$ cat config.mk
export PLATFORM = ihp-sg13g2
export DESIGN_NAME = hilo_unit
export DESIGN_NICKNAME = d
export VERILOG_FILES = /design/src/rtl/hilo_pkg.sv /design/src/rtl/hilo_launch.sv /design/src/rtl/hilo_unit.sv
export SDC_FILE = /design/constraint.sdc
export NUM_CORES = 1
export LEC_CHECK = 0
export ABC_AREA = 0
export BUFFER_PORTS_ARGS = -buffer_cell sg13g2_buf_1
export CORE_AREA = 25 25 178 257
export DETAILED_ROUTE_END_ITERATION = 7
export DIE_AREA = 0 0 203 282
export PLACE_DENSITY = 0.81
export SYNTH_ARGS = -nofsm -noshare
export SYNTH_HDL_FRONTEND = slang
export SYNTH_SLANG_ARGS = --single-unit
$ cat constraint.sdc
create_clock -name clk -period 1.9 [get_ports clk]
set_clock_uncertainty 0.2 [all_clocks]
set_input_delay 0.57 -clock clk [delete_from_list [all_inputs] [get_ports clk]]
set_output_delay 0.57 -clock clk [all_outputs]
set_load 0.01 [all_outputs]
$ cat src/rtl/hilo_pkg.sv
// ---------------------------------------------------------------------------
// hilo_pkg
// Shared definitions for the HI/LO register unit of the MIPS core:
//   DATA_W  : default operand / HI / LO width
//   op_e    : HI/LO-class operation codes presented by execute
//   state_e : sequencing states of hilo_unit
//   is_div_op / is_mul_op : operation class decode helpers
// ---------------------------------------------------------------------------
package hilo_pkg;

   localparam int DATA_W = 32;

   typedef enum logic [2:0] {
      MULT  = 3'd0,
      MULTU = 3'd1,
      DIV   = 3'd2,
      DIVU  = 3'd3,
      MTHI  = 3'd4,
      MTLO  = 3'd5
   } op_e;

   typedef enum logic [1:0] {
      IDLE    = 2'd0,
      DIV_RUN = 2'd1,
      MUL_RUN = 2'd2,
      COOL    = 2'd3
   } state_e;

   function automatic logic is_div_op(input op_e op);
      return (op == DIV) || (op == DIVU);
   endfunction

   function automatic logic is_mul_op(input op_e op);
      return (op == MULT) || (op == MULTU);
   endfunction

endpackage

$ cat src/rtl/hilo_launch.sv
// ---------------------------------------------------------------------------
// hilo_launch
// Operand latch and valid_in generator for one multi-cycle arithmetic unit
// (instantiated once for the divider and once for the multiplier).
// Ports:
//   clk, reset_n      : core clock, asynchronous active-low reset
//   launch            : accept a new operation (captures sign/operands)
//   sign_in, a_in, b_in : operation sign and operands from execute
//   done              : unit reported completion while running
//   valid_in          : start/hold to the unit, high for the whole operation
//   sign, src_a, src_b : latched sign and operands, stable until next launch
// valid_in falls on the edge where completion is sampled, so the unit sees
// it low during the following cool-down cycle and can re-arm.
// ---------------------------------------------------------------------------
module hilo_launch #(
   parameter int DATA_W = hilo_pkg::DATA_W
) (
   input  logic              clk,
   input  logic              reset_n,
   input  logic              launch,
   input  logic              sign_in,
   input  logic [DATA_W-1:0] a_in,
   input  logic [DATA_W-1:0] b_in,
   input  logic              done,
   output logic              valid_in,
   output logic              sign,
   output logic [DATA_W-1:0] src_a,
   output logic [DATA_W-1:0] src_b
);

   always_ff @(posedge clk or negedge reset_n) begin
      if (!reset_n) begin
         valid_in <= 1'b0;
         sign     <= 1'b0;
         src_a    <= '0;
         src_b    <= '0;
      end else if (launch) begin
         valid_in <= 1'b1;
         sign     <= sign_in;
         src_a    <= a_in;
         src_b    <= b_in;
      end else if (done) begin
         valid_in <= 1'b0;
      end
   end

endmodule

$ cat src/rtl/hilo_unit.sv
// ---------------------------------------------------------------------------
// hilo_unit
// Architectural HI/LO registers plus sequencing of the external multi-cycle
// divider and multiplier.
// Ports:
//   clk, reset_n                 : core clock, asynchronous active-low reset
//   op_valid/op_code/op_a/op_b   : HI/LO-class op from execute (rs, rt)
//   op_ready                     : op accepted this cycle (IDLE only)
//   rd_en/rd_sel/rd_data         : MFHI (rd_sel=0) / MFLO (rd_sel=1) read
//   stall                        : freeze upstream pipeline
//   div_*                        : divider handshake, operands and results
//   mul_*                        : multiplier handshake, operands and results
//   hi_q, lo_q                   : current HI / LO, for debug
// Optional build macro HILO_BYPASS_EN: a read pending in the completion
// cycle is served straight from the unit result and stall drops that cycle.
// Without it the read waits and is served from HI/LO one cycle later.
// ---------------------------------------------------------------------------
module hilo_unit #(
   parameter int DATA_W = hilo_pkg::DATA_W
) (
   input  logic              clk,
   input  logic              reset_n,
   input  logic              op_valid,
   input  logic [2:0]        op_code,
   input  logic [DATA_W-1:0] op_a,
   input  logic [DATA_W-1:0] op_b,
   output logic              op_ready,
   input  logic              rd_en,
   input  logic              rd_sel,
   output logic [DATA_W-1:0] rd_data,
   output logic              stall,
   output logic              div_valid_in,
   output logic              div_sign,
   output logic [DATA_W-1:0] div_src_a,
   output logic [DATA_W-1:0] div_src_b,
   input  logic              div_valid_out,
   input  logic [DATA_W-1:0] div_hi,
   input  logic [DATA_W-1:0] div_lo,
   output logic              mul_valid_in,
   output logic              mul_sign,
   output logic [DATA_W-1:0] mul_src_a,
   output logic [DATA_W-1:0] mul_src_b,
   input  logic              mul_valid_out,
   input  logic [DATA_W-1:0] mul_hi,
   input  logic [DATA_W-1:0] mul_lo,
   output logic [DATA_W-1:0] hi_q,
   output logic [DATA_W-1:0] lo_q
);

   import hilo_pkg::*;

   state_e state, state_nx;
   op_e    op;
   logic   accept;
   logic   div_launch, mul_launch;
   logic   div_done, mul_done;
   logic   rd_busy;

   assign op     = op_e'(op_code);
   assign accept = (state == IDLE) && op_valid;

   // A divide by zero is accepted but never reaches the divider.
   assign div_launch = accept && is_div_op(op) && (op_b != '0);
   assign mul_launch = accept && is_mul_op(op);

   // Completion is only honoured while running; a lingering valid_out in
   // COOL or IDLE is ignored.
   assign div_done = (state == DIV_RUN) && div_valid_out;
   assign mul_done = (state == MUL_RUN) && mul_valid_out;

   hilo_launch #(.DATA_W(DATA_W)) u_div_launch (
      .clk      (clk),
      .reset_n  (reset_n),
      .launch   (div_launch),
      .sign_in  (op == DIV),
      .a_in     (op_a),
      .b_in     (op_b),
      .done     (div_done),
      .valid_in (div_valid_in),
      .sign     (div_sign),
      .src_a    (div_src_a),
      .src_b    (div_src_b)
   );

   hilo_launch #(.DATA_W(DATA_W)) u_mul_launch (
      .clk      (clk),
      .reset_n  (reset_n),
      .launch   (mul_launch),
      .sign_in  (op == MULT),
      .a_in     (op_a),
      .b_in     (op_b),
      .done     (mul_done),
      .valid_in (mul_valid_in),
      .sign     (mul_sign),
      .src_a    (mul_src_a),
      .src_b    (mul_src_b)
   );

   always_ff @(posedge clk or negedge reset_n) begin
      if (!reset_n) begin
         state <= IDLE;
      end else begin
         state <= state_nx;
      end
   end

   always_comb begin
      state_nx = state;
      op_ready = 1'b0;
      case (state)
         IDLE: begin
            op_ready = op_valid;
            if (div_launch) begin
               state_nx = DIV_RUN;
            end else if (mul_launch) begin
               state_nx = MUL_RUN;
            end
         end
         DIV_RUN: if (div_valid_out) state_nx = COOL;
         MUL_RUN: if (mul_valid_out) state_nx = COOL;
         COOL:    state_nx = IDLE;
         default: state_nx = IDLE;
      endcase
   end

   // The divider returns the quotient on its hi port; MIPS keeps the
   // quotient in LO and the remainder in HI, hence the swap. MTHI/MTLO only
   // land when accepted in IDLE, so they can never clobber a pending result.
   always_ff @(posedge clk or negedge reset_n) begin
      if (!reset_n) begin
         hi_q <= '0;
         lo_q <= '0;
      end else if (div_done) begin
         lo_q <= div_hi;
         hi_q <= div_lo;
      end else if (mul_done) begin
         hi_q <= mul_hi;
         lo_q <= mul_lo;
      end else if (accept) begin
         if (op == MTHI) hi_q <= op_a;
         if (op == MTLO) lo_q <= op_a;
      end
   end

`ifdef HILO_BYPASS_EN
   assign rd_busy = ((state == DIV_RUN) && !div_valid_out) ||
                    ((state == MUL_RUN) && !mul_valid_out);

   always_comb begin
      rd_data = rd_sel ? lo_q : hi_q;
      if (div_done) begin
         rd_data = rd_sel ? div_hi : div_lo;
      end else if (mul_done) begin
         rd_data = rd_sel ? mul_lo : mul_hi;
      end
   end
`else
   assign rd_busy = (state == DIV_RUN) || (state == MUL_RUN);
   assign rd_data = rd_sel ? lo_q : hi_q;
`endif

   assign stall = (op_valid && !op_ready) || (rd_en && rd_busy);

endmodule

==> metrics, run 1 <==
end of the worst register-to-register path lo_q[7]; Tcrit/Tclk final 98.1%; tap cells 0; R2R Path Start state[0]; initial antenna violation count 0; Metal2 Use GR 27.3%; crit path max fanout 8; Mapped Nets roughly 840; I/O pins 432; Worst-path clk slew 0.03 ns; GR Metal3 Demand/Resource roughly 17%; Slew @ Worst Pin roughly 0.43 ns; worst vdd rail ir drop 0.00731 V; Worst setup SP type input pin; fin nets 1425; die width 203 µm; Overall Global Routing Usage 10.9%; Antenna diodes 0; Starting Density 50.1%; Die Ht 282 µm; pwr dens between 800 and 900 nW/µm²; Leakage Power 930 nW; run status finished, violations left; failing checks max-fanout violations; CTS Buffer Depth 3; CP endpoint kind output port; final wirelength 48.7 mm; Root Buffer buf_8; Fill cells between 1500 and 2000; worst hold path type flip-flop to flip-flop; setup violators final 0; Seq/Total Area, Yosys 56.2%; Wirelength per Cell 39.7 µm; Avg Inst Size Synth 27.2 µm²; first-pass GRT wire length 68.2 mm; Pint between 10 and 15 mW; worst reg2reg setup slack 0.35 ns; Area Overhead vs Synth 32.3%; CTS tree built; Warnings, synthesis 1; Switch Pwr 4.72 mW; Max Transition Viols Final 0; Post-Syn Instances 636; Detail Placement HPWL 41.1 mm; Routability Congestion 0.615; die area 57200 µm²; Routed Antenna Nets 0; num rows 60; Vias/cell 5.97; DRT iter0 DRCs 362; r2r worst-path depth 7; Placement Cell Area 21300 µm²; busiest grt layer Metal2; Inst Count DP 1172; hold wc startpoint u_mul_launch.sign; slew margin rel. roughly 83%; GRT Residual Overflow 0; logic gate share of total power between 20% and 30%; total CTS buffers 49; DRT Pass-1 Iters 4; later-pin clock latency in the skew report between 0.3 and 0.4 ns; vias in the first global route 7843; Cell variety after synth 23; grt Metal4 use 0.0756%; RSZ-0062 raised after global routing no; Hold Path Sink u_mul_launch.sign; clk sink count between 150 and 200; Finished Layout Cells 1227; largest net degree at the start of global routing 17; htree depth 5; Max Cap Violations 0; top_reg_cell synth dfrbpq_1; Seq cells post-synth 198; Setup CP Type input pin to output port; Final Cell Area 22800 µm²; via count 7321; Overall Power 18.7 mW; drc violations 0; WHS 0.0938 ns; clock power share around a fifth; mapped cell area approximately 17000 µm²; Core ar. 34500 µm²; max frequency 537 MHz; number of port buffers 431; Fin. Hold Viols 0; CP Data Arrival Time 1.09 ns; Sequential Power Share 50.1%; max-fanout violation count 1; WHS Path Cells 2; sw frac 25.2%; Worst EP required 1.13 ns; Final min period 1.86 ns; CTS hold repair buffers 0; setup TNS 0 ns; share of cells above drive strength 1 9.54%
==> per-stage QoR <==
step / setup WS [ns] / utilization, %
finish: 0.0364 / 66.2
CTS: 0.0247 / 66.2
detailed placement: -0.223 / 61.7
global placement: -0.221 / 61.7
floorplan: 0.0253 / -
global route: 0.00451 / 66.2
==> worst max-delay path by stage <==
stage / from / end / slack, ns / cells past startpoint
2_1_floorplan: rd_sel / rd_data[0] / 0.03 / 3
3_3_place_gp: op_b[10] / u_div_launch.src_b[1] / -0.22 / 8
3_5_place_dp: op_b[10] / u_div_launch.src_b[17] / -0.22 / 8
4_1_cts: rd_sel / rd_data[11] / 0.02 / 5
5_1_grt: rd_sel / rd_data[14] / 0.005 / 5
6_report: rd_sel / rd_data[26] / 0.04 / 5
==> synth_stat cells, types with 2 or more instances <==
cell | number | share of area [%]
buf_2 | 15 | 0.79
nor4_1 | 8 | 0.50
buf_1 | 7 | 0.29
nand4_1 | 4 | 0.25
a21oi_1 | 2 | 0.11
buf_8 | 13 | 1.8
dfrbpq_1 | 198 | 56
nand2_1 | 6 | 0.25
mux2_2 | 8 | 0.92
inv_1 | 2 | 0.063
nor2_1 | 2 | 0.084
buf_16 | 4 | 1.1
o21ai_1 | 3 | 0.16
mux2_1 | 345 | 36
buf_4 | 8 | 0.67
nand3_1 | 3 | 0.16
nand3b_1 | 2 | 0.15
==> power groups by stage <==
stage	logic, mW	registers [mW]	clock network (mW)
floorplan	2.87	9.58	0
global placement	5.45	9.38	0
detailed placement	5.56	9.41	0
CTS	5.59	9.38	3.83
global route	5.93	9.55	4.00
finish	5.54	9.38	3.81
==> flip-flops by register name, indices dropped and copies added (netlist names) <==
register / flops
hi_q: 32
lo_q: 32
u_div_launch.src_a: 32
u_div_launch.src_b: 32
u_mul_launch.src_a: 32
u_mul_launch.src_b: 32
state: 2
u_div_launch.sign: 1
u_div_launch.valid_in: 1
u_mul_launch.sign: 1
u_mul_launch.valid_in: 1
==> per-layer routing <==
layer   up-vias  wire, µm
Metal1     3658         -
Metal2     3536     25800
Metal3      127     21900
Metal4        0      1030
Metal5        -         0
==> cells by family (layout without fill, tap and decap cells) <==
family | Yosys count | in the layout | share of synthesized area (%)
multiplexers | 353 | 353 | 37.2
AO/OA/AOI/OAI | 5 | 5 | 0.263
AND/OR/NAND/NOR | 31 | 31 | 1.78
flip-flops | 198 | 198 | 56.2
buffers and inverters | 49 | 640 | 4.64
==> placed cells by master, fill, tap and decap left out <==
cell / synthesis / routed
nand4_1: 4 / 4
a21oi_1: 2 / 2
buf_4: 8 / 15
and4_1: 1 / 1
nor4_1: 8 / 8
inv_1: 2 / 8
nand2_1: 6 / 6
nor2_2: 1 / 1
and2_1: 1 / 1
nand2b_1: 1 / 1
buf_1: 7 / 524
nand3_1: 3 / 3
nand3b_1: 2 / 2
buf_16: 4 / 20
nor2_1: 2 / 2
o21ai_1: 3 / 3
buf_8: 13 / 51
mux2_1: 345 / 345
nor2b_1: 1 / 1
buf_2: 15 / 22
dfrbpq_1: 198 / 198
and3_1: 1 / 1
mux2_2: 8 / 8
==> critical path, cell delays in order <==
cell    delay (ns)
buf_1         0.07
buf_8         0.10
buf_8         0.09
mux2_1        0.16
buf_1         0.10
==> final cells by class <==
| cell class | count | area, µm² | area share, % |
|---|---|---|---|
| clock buffers | 49 | 1500 | 6.58 |
| clock inverters | 6 | 32.7 | 0.143 |
| inverters | 2 | 10.9 | 0.0477 |
| multi-input cells | 389 | 6770 | 29.6 |
| flip-flops and latches | 198 | 9700 | 42.5 |
| repair buffers | 583 | 4830 | 21.1 |
==> repair_timing <==
item	in CTS	in global routing
endpoints found under the hold margin	0	0
resized for setup	0	1
setup endpoints to repair	0	1
setup buffers	0	0
Note: power is estimated with default switching activity, not from simulation.
==> inputs of run 2 (changes only) <==
--- a/config.mk
+++ b/config.mk
@@ -7,10 +7,12 @@
 export LEC_CHECK = 0
 export ABC_AREA = 0
 export BUFFER_PORTS_ARGS = -buffer_cell sg13g2_buf_1
-export CORE_AREA = 25 25 178 257
+export CORE_AREA = 25 25 180 259
 export DETAILED_ROUTE_END_ITERATION = 7
-export DIE_AREA = 0 0 203 282
-export PLACE_DENSITY = 0.81
+export DIE_AREA = 0 0 205 284
+export MAX_ROUTING_LAYER = Metal4
+export PLACE_DENSITY = 0.8
 export SYNTH_ARGS = -nofsm -noshare
 export SYNTH_HDL_FRONTEND = slang
+export SYNTH_HIERARCHICAL = 1
 export SYNTH_SLANG_ARGS = --single-unit
==> run 2 against run 1 <==
- the flow still finishes with violations (max-fanout violations)
- worst hold slack better by 0.019 ns
- wire length is 6.2% lower
- sequential share of layout area is 0.39 points lower
- synthesized area is 2.0% higher
==> metrics, run 2 <==
run status finished, violations left (unchanged); failing checks max-fanout violations (unchanged); most common cell after layout, fill and taps aside buf_1 (unchanged); Max Transition Viols Final 0 (unchanged); final design utilization 64.7% (was 66.2%); drc violations 0 (unchanged); mapped cell area 17600 µm² (was 17300 µm²); sw frac 24.6% (was 25.2%); max frequency 550 MHz (was 537 MHz); commonest non-fill, non-tap cells in the layout buf_1 (496), mux2_1 (342), dfrbpq_1 (198), buf_8 (55), buf_2 (41) (was buf_1 (524), mux2_1 (345), dfrbpq_1 (198), buf_8 (51), buf_2 (22)); crit path max fanout 8 (unchanged); Detail Placement HPWL 38.5 mm (was 41.1 mm); Antenna diodes 0 (unchanged); most frequent cell after synthesis mux2_1 (unchanged); RSZ-0062 raised after global routing no (unchanged); die area 58200 µm² (was 57200 µm²); Core ar. 35600 µm² (was 34500 µm²); CP endpoint kind output port (unchanged); largest net degree at the start of global routing 17 (unchanged); CP max stage delay 0.15 ns (was 0.16 ns); Tcrit/Tclk final 95.7% (was 98.1%); slew margin rel. 83.2% (was 83.0%); post-synthesis simple-gate area fraction 1.52% (was 1.78%); Max Cap Violations 0 (unchanged); Vias/cell 5.81 (was 5.97); top_reg_cell synth dfrbpq_1 (unchanged); Switch Pwr 4.57 mW (was 4.72 mW); synth cell count leaders mux2_1 (342), dfrbpq_1 (198), buf_16 (13) (was mux2_1 (345), dfrbpq_1 (198), buf_2 (15)); num rows 61 (was 60); GRT Residual Overflow 0 (unchanged); Slew @ Worst Pin 0.422 ns (was 0.427 ns); tap cells 0 (unchanged); Sequential Power Share 50.3% (was 50.1%); CTS hold repair buffers 0 (unchanged); DRT Pass-1 Iters 4 (unchanged); worst hold path type flip-flop to flip-flop (unchanged); initial antenna violation count 0 (unchanged); DRT iter0 DRCs 373 (was 362); Routability Congestion 0.798 (was 0.615); WHS 0.112 ns (was 0.0938 ns); number of port buffers 431 (unchanged); r2r worst-path depth 5 (was 7); Starting Density 49.4% (was 50.1%); DRT Metal2 WL 23.3 mm (was 25.8 mm); Pint 14.0 mW (about the same); Root Buffer buf_8 (unchanged); slowest CP cell mux2_1 (unchanged); I/O pins 432 (unchanged); fin nets 1429 (was 1425); Metal3 routed WL 21.8 mm (was 21.9 mm); worst vdd rail ir drop 0.00622 V (was 0.00731 V); CP delay by family, top buffers and inverters (unchanged); setup violators final 0 (unchanged); Mapped Nets 842 (was 838); die width 205 µm (was 203 µm); via count 7156 (was 7321); later-pin clock latency in the skew report 0.38 ns (was 0.37 ns); crit path buf inv count 4 (unchanged); Worst EP required 1.13 ns (about the same); Area Overhead vs Synth 30.9% (was 32.3%); total CTS buffers 49 (unchanged); Avg Inst Size Synth 27.5 µm² (was 27.2 µm²); Routed Antenna Nets 0 (unchanged); Worst setup SP type input pin (unchanged); Warnings, synthesis 5 (was 1); CTS tree built (unchanged); Worst-path clk slew 0.03 ns (about the same); WHS Path Cells 1 (was 2); pwr dens 805 nW/µm² (was 820 nW/µm²); CP Data Arrival Time 1.05 ns (was 1.09 ns); Area contributors post-synth dfrbpq_1 (55%), mux2_1 (35%), buf_16 (3.3%) (was dfrbpq_1 (56%), mux2_1 (36%), buf_8 (1.8%)); crit path cell chain buf_8 -> buf_16 -> buf_8 -> mux2_1 -> buf_1 (was buf_1 -> buf_8 -> buf_8 -> mux2_1 -> buf_1); first-pass GRT wire length 65.4 mm (was 68.2 mm); Compound-Gate Fraction of Synth Area 0.505% (was 0.263%); stages on the worst setup path 5 (unchanged); Fin. Hold Viols 0 (unchanged); max-fanout violation count 1 (unchanged); clock power share 20.3% (was 20.4%); Die Ht 284 µm (was 282 µm); final wirelength 45.7 mm (was 48.7 mm); worst setup path start rd_sel (unchanged); Final min period 1.82 ns (was 1.86 ns); logic gate share of total power 29.5% (was 29.6%); Seq cells post-synth 198 (unchanged); Setup CP Type input pin to output port (unchanged); Crit path top cell by count buf_8; routed length on Metal4 684 µm (was 1.03 mm); share of cells above drive strength 1 11.9% (was 9.54%); Post-Syn Instances 640 (was 636); vias in the first global route 8021 (was 7843); CTS Buffer Depth 3 (unchanged); Cell variety after synth 23 (unchanged); xor-xnor portion of the synthesized cell area 0% (unchanged); largest family of logic cells by synthesized area multiplexers (unchanged); Final Cell Area 23100 µm² (was 22800 µm²); Synth area leader dfrbpq_1 (unchanged); Overall Power 18.6 mW (was 18.7 mW); Overall Global Routing Usage 14.2% (was 10.9%); R2R Path Start state[0] (unchanged); Seq/Total Area, Yosys 55.1% (was 56.2%); hold wc startpoint u_mul_launch/src_a[7] (was u_mul_launch.sign); htree depth 5 (unchanged); multiplexer share of the synthesized area 36.6% (was 37.2%); Placement Cell Area 21400 µm² (was 21300 µm²); Fill cells 1627 (was 1527); Leakage Power 985 nW (was 930 nW); top-area cell type share of the netlist area 55.1% (was 56.2%); clk sink count 198 (unchanged); Wirelength per Cell 37.2 µm (was 39.7 µm)
## run 2: changes by cell type after synthesis, moves of 3 or more
cell / before / now
mux2_2: 8 / 12
nand2_1: 6 / 1
buf_2: 15 / 4
inv_1: 2 / 9
buf_16: 4 / 13
mux2_1: 345 / 342
## run 2: stage by stage
step,TNS (ns),instances,setup WS (ns)
6_report,0,1231,0.0812
3_5_place_dp,-13.32,1175,-0.226
3_3_place_gp,-13.22,1173,-0.222
2_1_floorplan,0,640,0.0253
4_1_cts,0,1231,0.0315
5_1_grt,0,1231,0.000436
## run 2: area by class of cell
type	instances	area, µm²	area share, %
timing repair buffer	579	4970	21.5
clock buffer	49	1500	6.52
multi-input combinational	390	6810	29.5
inverter	9	49.0	0.212
clock inverter	6	32.7	0.142
sequential	198	9700	42.1
## run 2: what timing repair did
item / in CTS / in global routing
hold endpoints to repair: 0 / 0
setup buffers: 1 / 0
setup endpoints to repair: 22 / 7
cloned: 0 / 0
pin swaps: 0 / 1
resized for setup: 17 / 2
## run 2: path summary, 6_finish.rpt
path                                     endpoint  slack, ns
max                                   rd_data[13]       0.08
min                         u_mul_launch/src_a[7]       0.11
max reg2reg                              hi_q[25]       0.35
min reg2reg                 u_mul_launch/src_a[7]       0.11
max in group asynchronous  u_div_launch/src_a[22]       0.54
min in group asynchronous   u_mul_launch/src_a[1]       0.62
## run 2: power groups by stage
| stage | clock (mW) | sequential (mW) | combinational, mW |
|---|---|---|---|
| after floorplan | 0 | 9.55 | 2.93 |
| after global placement | 0 | 9.32 | 5.41 |
| after detailed placement | 0 | 9.36 | 5.49 |
| after CTS | 3.79 | 9.34 | 5.54 |
| after global routing | 3.98 | 9.50 | 5.90 |
| final | 3.76 | 9.33 | 5.47 |
## run 2: cell families after synthesis
kind of cell | after synthesis
AOI/OAI and AO/OA | 9
DFF | 198
and+or+nand+nor | 27
buffers and inverters | 52
muxes | 354
## run 2: layer usage
| metal | vias to the layer above | GRT usage, % | share of wire, % |
|---|---|---|---|
| Metal5 | - | - | 0 |
| Metal2 | 3393 | 24.5 | 51 |
| Metal1 | 3673 | - | - |
| Metal3 | 90 | 17.3 | 48 |
| Metal4 | 0 | 0.120 | 1.5 |
==> inputs of run 3 (changes only) <==
--- a/config.mk
+++ b/config.mk
@@ -8,6 +8,7 @@
 export ABC_AREA = 0
 export BUFFER_PORTS_ARGS = -buffer_cell sg13g2_buf_1
 export CORE_AREA = 25 25 180 259
+export CTS_BUF_LIST = sg13g2_buf_16
 export DETAILED_ROUTE_END_ITERATION = 7
 export DIE_AREA = 0 0 205 284
 export MAX_ROUTING_LAYER = Metal4
==> run 3 against run 2 <==
- the run still ends with max-fanout violations unresolved
- worst hold slack got worse by 0.0018 ns
- sequential power hardly changed
- die area unchanged
- combinational power is 0.7% higher
- register-to-register slack barely moved
- sequential share of layout area decreased by 1.3 points
- wire length up 3.7%
- utilization up 2.0 points
- final area grew 3.1%
- first-iteration DRC count rose by 3.5%
- critical path type unchanged
- largest cell class unchanged
- highest routed layer unchanged
==> metrics, run 3 (synthesis gave the netlist of run 2 again) <==
Setup CP Type input pin to output port (unchanged); most common cell after layout, fill and taps aside buf_1 (unchanged); number of port buffers 431 (unchanged); Overall Power 20.1 mW (was 18.6 mW); Final Cell Area 23800 µm² (was 23100 µm²); first-pass GRT wire length 67.6 mm (was 65.4 mm); CP Data Arrival Time 1.05 ns (about the same); max frequency 548 MHz (was 550 MHz); CP endpoint kind output port (unchanged); Die Ht 284 µm (unchanged); Core ar. 35600 µm² (unchanged); I/O pins 432 (unchanged); max-fanout violation count 1 (unchanged); Worst-path clk slew 0.02 ns (was 0.03 ns); CTS hold repair buffers 0 (unchanged); r2r worst-path depth 5 (unchanged); DRT Pass-1 Iters 4 (unchanged); largest net degree at the start of global routing 17 (unchanged); later-pin clock latency in the skew report 0.29 ns (was 0.38 ns); WHS Path Cells 1 (unchanged); tap cells 0 (unchanged); initial antenna violation count 0 (unchanged); slew margin rel. 81.6% (was 83.2%); worst vdd rail ir drop 0.00846 V (was 0.00622 V); RSZ-0062 raised after global routing no (unchanged); Max Transition Viols Final 0 (unchanged); Max Cap Violations 0 (unchanged); pwr dens 845 nW/µm² (was 805 nW/µm²); setup violators final 0 (unchanged); Final min period 1.82 ns (about the same); drc violations 0 (unchanged); final wirelength 47.4 mm (was 45.7 mm); Fin. Hold Viols 0 (unchanged); CTS tree built (unchanged); Tcrit/Tclk final 96.0% (was 95.7%); Wirelength per Cell 38.5 µm (was 37.2 µm); via count 7383 (was 7156); vias in the first global route 8085 (was 8021); commonest non-fill, non-tap cells in the layout buf_1 (497), mux2_1 (342), dfrbpq_1 (198), buf_16 (55), buf_2 (40) (was buf_1 (496), mux2_1 (342), dfrbpq_1 (198), buf_8 (55), buf_2 (41)); Worst setup SP type input pin (unchanged); Slew @ Worst Pin 0.462 ns (was 0.422 ns); Inst Count DP 1175 (unchanged); failing checks max-fanout violations (unchanged); run status finished, violations left (unchanged); Antenna diodes 0 (unchanged); Routability Congestion 0.798 (unchanged); Placement Cell Area 21400 µm² (unchanged); Root Buffer buf_16 (was buf_8); crit path max fanout 8 (unchanged); Overall Global Routing Usage 14.7% (was 14.2%); CTS Buffer Depth 3 (unchanged); setup TNS 0 ns (unchanged); Area Overhead vs Synth 34.9% (was 30.9%); final worst slack 0.0768 ns (was 0.0812 ns); fin nets 1429 (unchanged); Routed Antenna Nets 0 (unchanged); DRT iter0 DRCs 386 (was 373); share of cells above drive strength 1 11.8% (was 11.9%); Finished Layout Cells 1231 (unchanged); Vias/cell 6.00 (was 5.81); die area 58200 µm² (unchanged); GRT Residual Overflow 0 (unchanged); final design utilization 66.7% (was 64.7%); dpl ws -0.226 ns (unchanged); total CTS buffers 49 (unchanged); Leakage Power 969 nW (was 985 nW); die width 205 µm (unchanged); Worst EP required 1.13 ns (about the same); clk sink count 198 (unchanged); Starting Density 49.4% (unchanged); WHS 0.111 ns (was 0.112 ns); Detail Placement HPWL 38.5 mm (unchanged); num rows 61 (unchanged); htree depth 5 (unchanged); worst hold path type flip-flop to flip-flop (unchanged)
## run 3: per-layer routing
metal / wire length [µm] / global-route usage [%] / part of all wire [%] / vias to the layer above
Metal1: - / - / - / 3666
Metal2: 24600 / 26.0 / 52 / 3585
Metal3: 22000 / 17.4 / 46 / 132
Metal4: 806 / 0.0753 / 1.7 / 0
Metal5: 0 / - / 0 / -
## run 3: what timing repair did
action	CTS	global route
hold endpoints to repair	0	0
setup endpoints to repair	22	46
setup buffers	1	0
gates resized for setup	15	3
## run 3: critical path, cell delays in order
cell and delay, ns:
buf_8 0.06, buf_16 0.08, buf_16 0.08, mux2_1 0.16
buf_1 0.10
## run 3: final cells by class
type	instances	area [µm²]
Inverter	9	49.0
Sequential cell	198	9700
Fill cell	1539	11900
Clock buffer	49	2220
Clock inverter	6	32.7
Multi-Input combinational cell	390	6810
Timing Repair Buffer	579	4960
## run 3: final timing paths
check,endpoint,startpoint,slack (ns)
worst max-delay path,rd_data[18],rd_sel,0.08
worst min-delay path,u_mul_launch/src_a[7],u_mul_launch/src_a[7],0.11
worst max register to register,hi_q[25],state[0],0.35
worst min register to register,u_mul_launch/src_a[7],u_mul_launch/src_a[7],0.11
max in group asynchronous,u_div_launch/src_a[22],reset_n,0.41
min in group asynchronous,hi_q[0],reset_n,0.74
## run 3: where the power goes
| group | internal [mW] | switching (mW) |
|---|---|---|
| clock | 3.74 | 1.48 |
| combinational | 2.99 | 2.52 |
| sequential | 8.49 | 0.859 |
